===== src/rtl/readback_frame_capture_if.sv =====
// Readback stream in (word + valid/ready) and frame-buffer write port out.
// The slave side is the capture block; the master side feeds words and observes writes.
interface readback_frame_capture_if #(
    parameter int ADDR_W = 13
) ();
    logic [31:0]       in_data;
    logic              in_valid;
    logic              in_ready;
    logic              wr_en;
    logic [ADDR_W-1:0] write_addr;
    logic [31:0]       data_output;

    modport slave (
        input  in_data, in_valid,
        output in_ready, wr_en, write_addr, data_output
    );

    modport master (
        output in_data, in_valid,
        input  in_ready, wr_en, write_addr, data_output
    );
endinterface


===== src/rtl/readback_frame_capture.sv =====
// Captures one ICAP readback frame: drops the leading dummy/pad words, optionally
// bit-reverses each byte, and writes the kept words to the frame BRAM at 0..TOTAL_WORDS-1.
module readback_frame_capture #(
    parameter int SKIP_WORDS  = 102,
    parameter int TOTAL_WORDS = 303,
    parameter int ADDR_W      = 13,
    parameter int BIT_SWAP    = 1
) (
    input  logic                      clk,
    input  logic                      rst,
    input  logic                      arm_i,
    input  logic                      abort_i,
    readback_frame_capture_if.slave   bus,
    output logic                      flip_start_o,
    output logic                      busy_o,
    output logic                      capture_done_o,
    output logic [ADDR_W-1:0]         word_count_o
);
    localparam int DATA_W = 32;
    localparam int SKIP_W = (SKIP_WORDS > 1) ? $clog2(SKIP_WORDS) : 1;

    typedef enum logic [1:0] {
        S_IDLE,
        S_SKIP,
        S_CAPTURE,
        S_DONE
    } state_e;

    // With no words to skip, arm goes straight to capture.
    localparam state_e            ARM_TARGET = (SKIP_WORDS == 0) ? S_CAPTURE : S_SKIP;
    localparam logic [SKIP_W-1:0] SKIP_LAST  = SKIP_W'((SKIP_WORDS > 0) ? SKIP_WORDS - 1 : 0);
    localparam logic [ADDR_W-1:0] WORD_LAST  = ADDR_W'(TOTAL_WORDS - 1);

    state_e              state_q, state_d;
    logic [SKIP_W-1:0]   skip_cnt_q, skip_cnt_d;
    logic [ADDR_W-1:0]   word_cnt_q, word_cnt_d;
    logic [ADDR_W-1:0]   waddr_q, waddr_d;
    logic [DATA_W-1:0]   data_q, data_d;
    logic                wr_en_q, wr_en_d;
    logic                active;
    logic                beat;

    function automatic logic [DATA_W-1:0] swap_bytes(input logic [DATA_W-1:0] w);
        logic [DATA_W-1:0] r;
        r = w;
        if (BIT_SWAP != 0) begin
            for (int k = 0; k < DATA_W / 8; k++) begin
                for (int i = 0; i < 8; i++) begin
                    r[8*k+i] = w[8*k+7-i];
                end
            end
        end
        return r;
    endfunction

    // in_ready depends on state alone so the upstream never sees a combinational loop.
    assign active = (state_q == S_SKIP) || (state_q == S_CAPTURE);
    assign beat   = bus.in_valid & active;

    always_comb begin
        state_d    = state_q;
        skip_cnt_d = skip_cnt_q;
        word_cnt_d = word_cnt_q;
        waddr_d    = waddr_q;
        data_d     = data_q;
        wr_en_d    = 1'b0;
        case (state_q)
            S_IDLE, S_DONE: begin
                if (arm_i && !abort_i) begin
                    state_d    = ARM_TARGET;
                    skip_cnt_d = '0;
                    word_cnt_d = '0;
                    waddr_d    = '0;
                end
            end
            S_SKIP: begin
                if (abort_i) begin
                    state_d = S_IDLE;
                end else if (beat) begin
                    skip_cnt_d = skip_cnt_q + SKIP_W'(1);
                    if (skip_cnt_q == SKIP_LAST) begin
                        state_d = S_CAPTURE;
                    end
                end
            end
            S_CAPTURE: begin
                if (abort_i) begin
                    state_d = S_IDLE;
                end else if (beat) begin
                    wr_en_d    = 1'b1;
                    data_d     = swap_bytes(bus.in_data);
                    waddr_d    = word_cnt_q;
                    word_cnt_d = word_cnt_q + ADDR_W'(1);
                    if (word_cnt_q == WORD_LAST) begin
                        state_d = S_DONE;
                    end
                end
            end
            default: state_d = S_IDLE;
        endcase
    end

    always_ff @(posedge clk) begin
        if (rst) begin
            state_q    <= S_IDLE;
            skip_cnt_q <= '0;
            word_cnt_q <= '0;
            waddr_q    <= '0;
            data_q     <= '0;
            wr_en_q    <= 1'b0;
        end else begin
            state_q    <= state_d;
            skip_cnt_q <= skip_cnt_d;
            word_cnt_q <= word_cnt_d;
            waddr_q    <= waddr_d;
            data_q     <= data_d;
            wr_en_q    <= wr_en_d;
        end
    end

    assign bus.in_ready    = active;
    assign bus.wr_en       = wr_en_q;
    assign bus.write_addr  = waddr_q;
    assign bus.data_output = data_q;
    assign flip_start_o    = active;
    assign busy_o          = active;
    assign capture_done_o  = (state_q == S_DONE);
    assign word_count_o    = word_cnt_q;
endmodule


===== src/flat_wrapper.sv =====
// flat-port wrapper written by rule: the top's interface ports become plain ports
module readback_frame_capture_flat 
#(
    parameter int SKIP_WORDS  = 102,
    parameter int TOTAL_WORDS = 303,
    parameter int ADDR_W      = 13,
    parameter int BIT_SWAP    = 1
)
  (clk, rst, arm_i, abort_i, flip_start_o, busy_o, capture_done_o, word_count_o, bus_in_data, bus_in_valid, bus_in_ready, bus_wr_en, bus_write_addr, bus_data_output);
  readback_frame_capture_if #(.ADDR_W(ADDR_W)) bus_i ();
  input  logic clk;
  input  logic rst;
  input  logic arm_i;
  input  logic abort_i;
  output logic flip_start_o;
  output logic busy_o;
  output logic capture_done_o;
  output logic [ADDR_W-1:0] word_count_o;
  input wire logic [$bits(bus_i.in_data)-1:0] bus_in_data;
  input wire logic [$bits(bus_i.in_valid)-1:0] bus_in_valid;
  output wire logic [$bits(bus_i.in_ready)-1:0] bus_in_ready;
  output wire logic [$bits(bus_i.wr_en)-1:0] bus_wr_en;
  output wire logic [$bits(bus_i.write_addr)-1:0] bus_write_addr;
  output wire logic [$bits(bus_i.data_output)-1:0] bus_data_output;
  assign bus_i.in_data = bus_in_data;
  assign bus_i.in_valid = bus_in_valid;
  assign bus_in_ready = bus_i.in_ready;
  assign bus_wr_en = bus_i.wr_en;
  assign bus_write_addr = bus_i.write_addr;
  assign bus_data_output = bus_i.data_output;
  readback_frame_capture #(.SKIP_WORDS(SKIP_WORDS), .TOTAL_WORDS(TOTAL_WORDS), .ADDR_W(ADDR_W), .BIT_SWAP(BIT_SWAP)) u_core (.clk(clk), .rst(rst), .arm_i(arm_i), .abort_i(abort_i), .bus(bus_i), .flip_start_o(flip_start_o), .busy_o(busy_o), .capture_done_o(capture_done_o), .word_count_o(word_count_o));
endmodule

===== config.mk =====
export PLATFORM = ihp-sg13g2
export DESIGN_NAME = readback_frame_capture_flat
export DESIGN_NICKNAME = d
export VERILOG_FILES = /design/src/rtl/readback_frame_capture_if.sv /design/src/rtl/readback_frame_capture.sv /design/src/flat_wrapper.sv
export SDC_FILE = /design/constraint.sdc
export NUM_CORES = 1
export LEC_CHECK = 0
export BUFFER_PORTS_ARGS = -buffer_cell sg13g2_buf_2
export CAP_MARGIN = 10
export CORE_ASPECT_RATIO = 1.25
export CORE_MARGIN = 24
export CORE_UTILIZATION = 32
export DETAILED_ROUTE_END_ITERATION = 8
export PLACE_DENSITY = 0.62
export SYNTH_ARGS = -nofsm -noshare
export SYNTH_HDL_FRONTEND = slang
export SYNTH_SLANG_ARGS = --single-unit

===== constraint.sdc =====
create_clock -name clk -period 1.06 [get_ports clk]
set_input_delay 0.053 -clock clk [delete_from_list [all_inputs] [get_ports clk]]
set_output_delay 0.053 -clock clk [all_outputs]
set_load 0.1 [all_outputs]

=== Word level (Yosys, flattened, before mapping) ===
Index checks and enable logic that the tools add are counted.

* Reductions and logical operators: 12
* Shifts and indexed selects: 0
* Order comparisons: 0
* Div/mod/pow operators: 0
* Add/subtract/negate cells: 2
* $mul: 0
* Muxes and demuxes: 20
* Equal/unequal tests: 14
* Bitwise logic cells: 3

{| class="wikitable"
|+ Operator list
! kind !! number
|-
| 13-bit 2-to-1 mux || 5
|-
| 13-bit case mux with 2 select lines || 2
|-
| 7-bit 2-to-1 mux || 3
|-
| 2-bit 2-to-1 mux || 7
|-
| 7-bit case mux with 2 select lines || 1
|-
| 13-bit by 1-bit adder with 13-bit output, second input constant || 1
|-
| 13-bit by 9-bit == test with 1-bit output, second input constant || 1
|-
| 4-bit AND reduction || 2
|-
| 7-bit by 1-bit adder with 7-bit output, second input constant || 1
|-
| 7-bit == test, second input constant || 1
|-
| 2-bit by 1-bit inequality test with 1-bit output, second input constant || 3
|-
| 3-bit by 2-bit inequality test with 1-bit output, second input constant || 2
|-
| 3-bit inequality test, second input constant || 2
|-
| 2-bit case mux with 3 select lines || 1
|-
| 5-bit AND reduction || 1
|-
| 2-bit == test, second input constant || 2
|-
| 2-bit inequality test, second input constant || 2
|-
| 2-bit nonzero test || 2
|-
| 3-bit AND reduction || 1
|-
| 3-bit OR reduction || 1
|-
| 2-bit by 1-bit == test with 1-bit output, second input constant || 1
|-
| 2-bit zero test || 1
|-
| 1-bit inverter || 2
|-
| 2-bit OR reduction || 1
|-
| 5 further kinds || 5
|}

* Bits in latches: 0
* Register bits: 68
* Bits in read-only memories: 0
* Output and inout port bits: 63
* Memories: 0
* RAM bits: 0

=== Depth between registers and ports, before layout ===
* Word-level depth: 6
* Gate-level depth with buffers: 7

=== Worst setup path after synthesis ===
OpenSTA, ideal clock, no wires.

* Path kind: register -> register
* Start: register u_core.state_q[1]
* End: register u_core.state_q[1]
* Data required time: 921 ps
* Path slack: -477 ps
* Stages on the path, launching flop included: 7
* Arrival: 1398 ps
* Path buffers: 1
* Period minus slack after synthesis: 1537 ps
* Library setup time: 139 ps
* Path through: dfrbpq_1 buf_8 xor2_1 o21ai_1 a22oi_1 o21ai_1 a221oi_1

* Longest elaborated chain between the ends: 5
* Elaborated cells on any way between the ends: 14

{| class="wikitable"
|+ Ends and longest elaborated chain
! item !! RTL line !! text
|-
| from (decl) || readback_frame_capture.sv:34 || <nowiki>state_e state_q, state_d;</nowiki>
|-
| from (signal assigned) || readback_frame_capture.sv:112 || <nowiki>state_q <= state_d;</nowiki>
|-
| 2-bit by 1-bit == test with 1-bit output / 2-bit == test (equally long branches) || readback_frame_capture.sv:57 || <nowiki>assign active = (state_q == S_SKIP) || (state_q == S_CAPTURE);</nowiki>
|-
| 1-bit logical OR * || readback_frame_capture.sv:57 ||
|-
| net bus_in_ready || flat_wrapper.sv:21 || <nowiki>output wire logic [$bits(bus_i.in_ready)-1:0] bus_in_ready;</nowiki>
|-
| 1-bit bitwise AND * || readback_frame_capture.sv:58 || <nowiki>assign beat = bus.in_valid & active;</nowiki>
|-
| 3-bit by 2-bit inequality test with 1-bit output (no source line) || n/a ||
|-
| 5-bit AND reduction (no source line) * || n/a ||
|}

Mark *: on every way through the listed nets, which the timed path passes. The rest lies on a longest branch.
A chain may end at the register's enable or synchronous reset.

=== Final worst setup path ===
* Start: register u_core.state_q[0]
* End: register u_core.state_q[0]

* Longest elaborated chain between the ends: 5
* Elaborated cells on any way between the ends: 14

{| class="wikitable"
|+ Ends and longest elaborated chain
! item !! RTL line
|-
| 2-bit by 1-bit == test with 1-bit output / 2-bit == test (equally long branches) || readback_frame_capture.sv:57, readback_frame_capture.sv:67
|-
| 1-bit logical OR || readback_frame_capture.sv:57
|-
| 1-bit bitwise AND || readback_frame_capture.sv:58
|-
| 3-bit by 2-bit inequality test with 1-bit output (no source line) || n/a
|-
| 5-bit AND reduction (no source line) || n/a
|}

Several ways; a longest one is shown, not always the timed one.

==> results.yml <==
run_status:
  status: "finished with violations"
  violations: "max-fanout violations, negative setup slack"
power:
  p_int_mw: 6.84
  sw_frac_of_total_pct: 24.9
  netSwitchingPower_mw: 2.27
  p_per_area_mw_per_mm2: 974
  p_leak_nw: 607
  vdd_ir_drop_max_mv: 20.7
  power_frac_comb_pct: 23.5
  clock_power_share_pct: 35.9
  seq_power_share_pct: 40.6
  total_power_mw: 9.12
clocking:
  numCtsBuffers: 17
  cts_buffer_depth: 2
  clock_latency_ps: 300
  cts_tree: "done"
  htreeDepth: 4
  clk_pin_slew_ps: 30
  cts.sinks: 68
  cts-root-buf: "buf_8"
drt:
  dr.pass1.iters: 4
  metal4WireLength_um: 155
  drt_iter0_drc: 156
  viasPerCell: 5.01
  vias: 3128
  drt-wirelength-per-cell_um: 24.1
  wl_metal3_um: 6370
  drc: 0
  drt-total-wl_um: 15000
  postRouteAntennaNets: 0
  metal2_length_um: 8500
logic_synthesis:
  syn_area_per_cell_sq_um: 17.1
  yosysWarnings: 1
  synth-seq-area-share_pct: 55.9
  synth_area_sq_mm: 0.00596
  synth_cell_types: 37
  ys_seq_elements: 68
  synthFlopType: "dfrbpq_1"
  netlist_instances: 349
cells_and_area:
  drive_gt1_share_pct: 30.1
  antenna_cells: 0
  utilization_pct: 52.1
  final_cell_mix: "buf_2, nand2_1, tiehi, dfrbpq_1, buf_1"
  fin_cells: 624
  nNetsFinal: 648
  syn_to_final_growth_pct: 57.2
  final_cell_area_sq_mm: 0.00936
  final_common_cell: "buf_2"
sta:
  relSlewSlack_pct: 90.8
  timing_hold_violations_final: 0
  fin_setup_tns_ps: -85.3
  fin_skew_ps: 20.9
  layout_setup_ws_ps: -46.6
  timing.fmax_mhz: 904
  post-route-period-util_pct: 104
  rsz0062_at_grt: "yes"
  drv_fanout: 1
  tightest_slew_ps: 232
  setup_viol_count_final: 2
  fin_crit_ps: 1110
  holdWs_ps: 19.9
  slew_viol_final: 0
die:
  boundaryPins: 100
  die_area_sq_mm: 0.0341
  core_sq_mm: 0.0180
  fp.dieW_um: 170
  rows: 39
  start_util_pct: 33.1
  die_h_um: 201
  tapCellCount: 0
worst_setup_path:
  cp-startpoint: "u_core.state_q[0]"
  worst_setup_path_start_kind: "flip-flop"
  r2r_cells: 7
  reg2reg_slack_ps: -50
  end_kind: "flip-flop"
  endpoint: "u_core.state_q[0]"
  cp.required_ps: 1200
  worst-path-max-fanout: 5
  r2r-end: "u_core.state_q[0]"
  cp_data_arrival_time_ps: 1250
  crit_type: "flip-flop to flip-flop"
  r2r-start: "u_core.state_q[0]"
grt:
  grt_util_all_layers_pct: 6.08
  antenna_found_initial: 0
  grt_overflow: 0
  grt_max_degree: 17
  grt_pass1_wl_um: 23000
  grt_pass1_vias: 3302
min_path:
  hp-class: "primary input to flip-flop"
run:
  maxCapViolCount: 0
placement:
  post-dp-hpwl_um: 11000
  place_inst: 541
  place_ws_ps: -31.4
  port_buffers: 99
  placed_area_sq_mm: 0.00760
  place_congestion: 0.579
[kinds of logic (layout without fill, tap and decap cells)]
kind of cell	count (synthesis)	in the layout	synth area share (%)
XOR/XNOR	17	17	4.14
flip-flops	68	68	55.9
AND/OR/NAND/NOR	174	174	24.6
AO/OA/AOI/OAI	58	58	9.96
buffers and inverters	29	237	4.60
other	1	68	0.122
multiplexers	2	2	0.640
[state kept, by name (all words and copies together), names as in the netlist]
register                cells
u_core.bus.write_addr      13
u_core.bus.data_output     32
u_core.state_q              2
u_core.bus.wr_en            1
u_core.word_count_o        13
u_core.skip_cnt_q           7
[metal layers]
metal	part of all wire [%]	track usage, %
Metal2	57	15.7
Metal3	42	9.31
Metal4	1.0	0
Metal5	0.013	0
[final cells by class]
type | count | area [sq um]
Fill cell | 1025 | 8610
Sequential cell | 68 | 3350
Multi-Input combinational cell | 251 | 2400
Timing Repair Buffer | 197 | 2230
Clock buffer | 20 | 771
Tie cell | 68 | 494
Clock inverter | 12 | 65.3
Inverter | 8 | 43.5
[what timing repair did]
action,4_1_cts,5_1_grt
gates resized for setup,13,24
setup buffers,4,15
hold endpoints to repair,34,0
setup endpoints to repair,18,45
hold buffers,33,0
pin swaps,3,17
[power by group through the flow]
stage	clock [mW]	sequential (mW)	combinational (mW)
finish	3.27	3.70	2.14
global route	3.47	3.71	2.27
CTS	3.33	3.70	1.95
detailed placement	0	3.72	1.64
global placement	0	3.72	1.63
floorplan	0	3.94	1.02
[cell usage after synthesis, types with 2 or more instances]
cell,n,share of area (%)
dfrbpq_1,68,56
a22oi_1,2,0.36
buf_1,10,1.2
and2_1,4,0.61
or2_1,2,0.30
inv_1,8,0.73
xnor2_1,5,1.2
nand2_2,10,1.8
nor3_1,3,0.46
a21oi_1,40,6.1
nand3_1,13,2.0
buf_8,4,1.6
nand2_1,83,10
nor2_1,28,3.4
a221oi_1,2,0.49
o21ai_1,4,0.61
a21oi_2,9,2.2
nand2b_1,4,0.61
nor4_1,3,0.55
xor2_1,12,2.9
nand4_1,10,1.8
nor2b_1,4,0.61
buf_2,7,1.1
[worst min-delay path by stage]
stage,startpoint,endpoint,slack (ps),cells after the start
2_1_floorplan,abort_i,u_core.state_q[1],140,1
3_3_place_gp,bus_in_data[19],u_core.bus.data_output[20],230,3
3_5_place_dp,bus_in_data[28],u_core.bus.data_output[27],230,3
4_1_cts,abort_i,u_core.state_q[1],2,2
5_1_grt,abort_i,u_core.state_q[1],40,2
6_report,abort_i,u_core.state_q[1],20,2
[critical path: stages (launching register included)]
cell and delay (ps):
dfrbpq_2 220, buf_8 90, xor2_1 130, buf_1 100
o21ai_1 50, a22oi_1 150, o21ai_1 80, a221oi_1 140
Power figures use the tool's default switching activity.
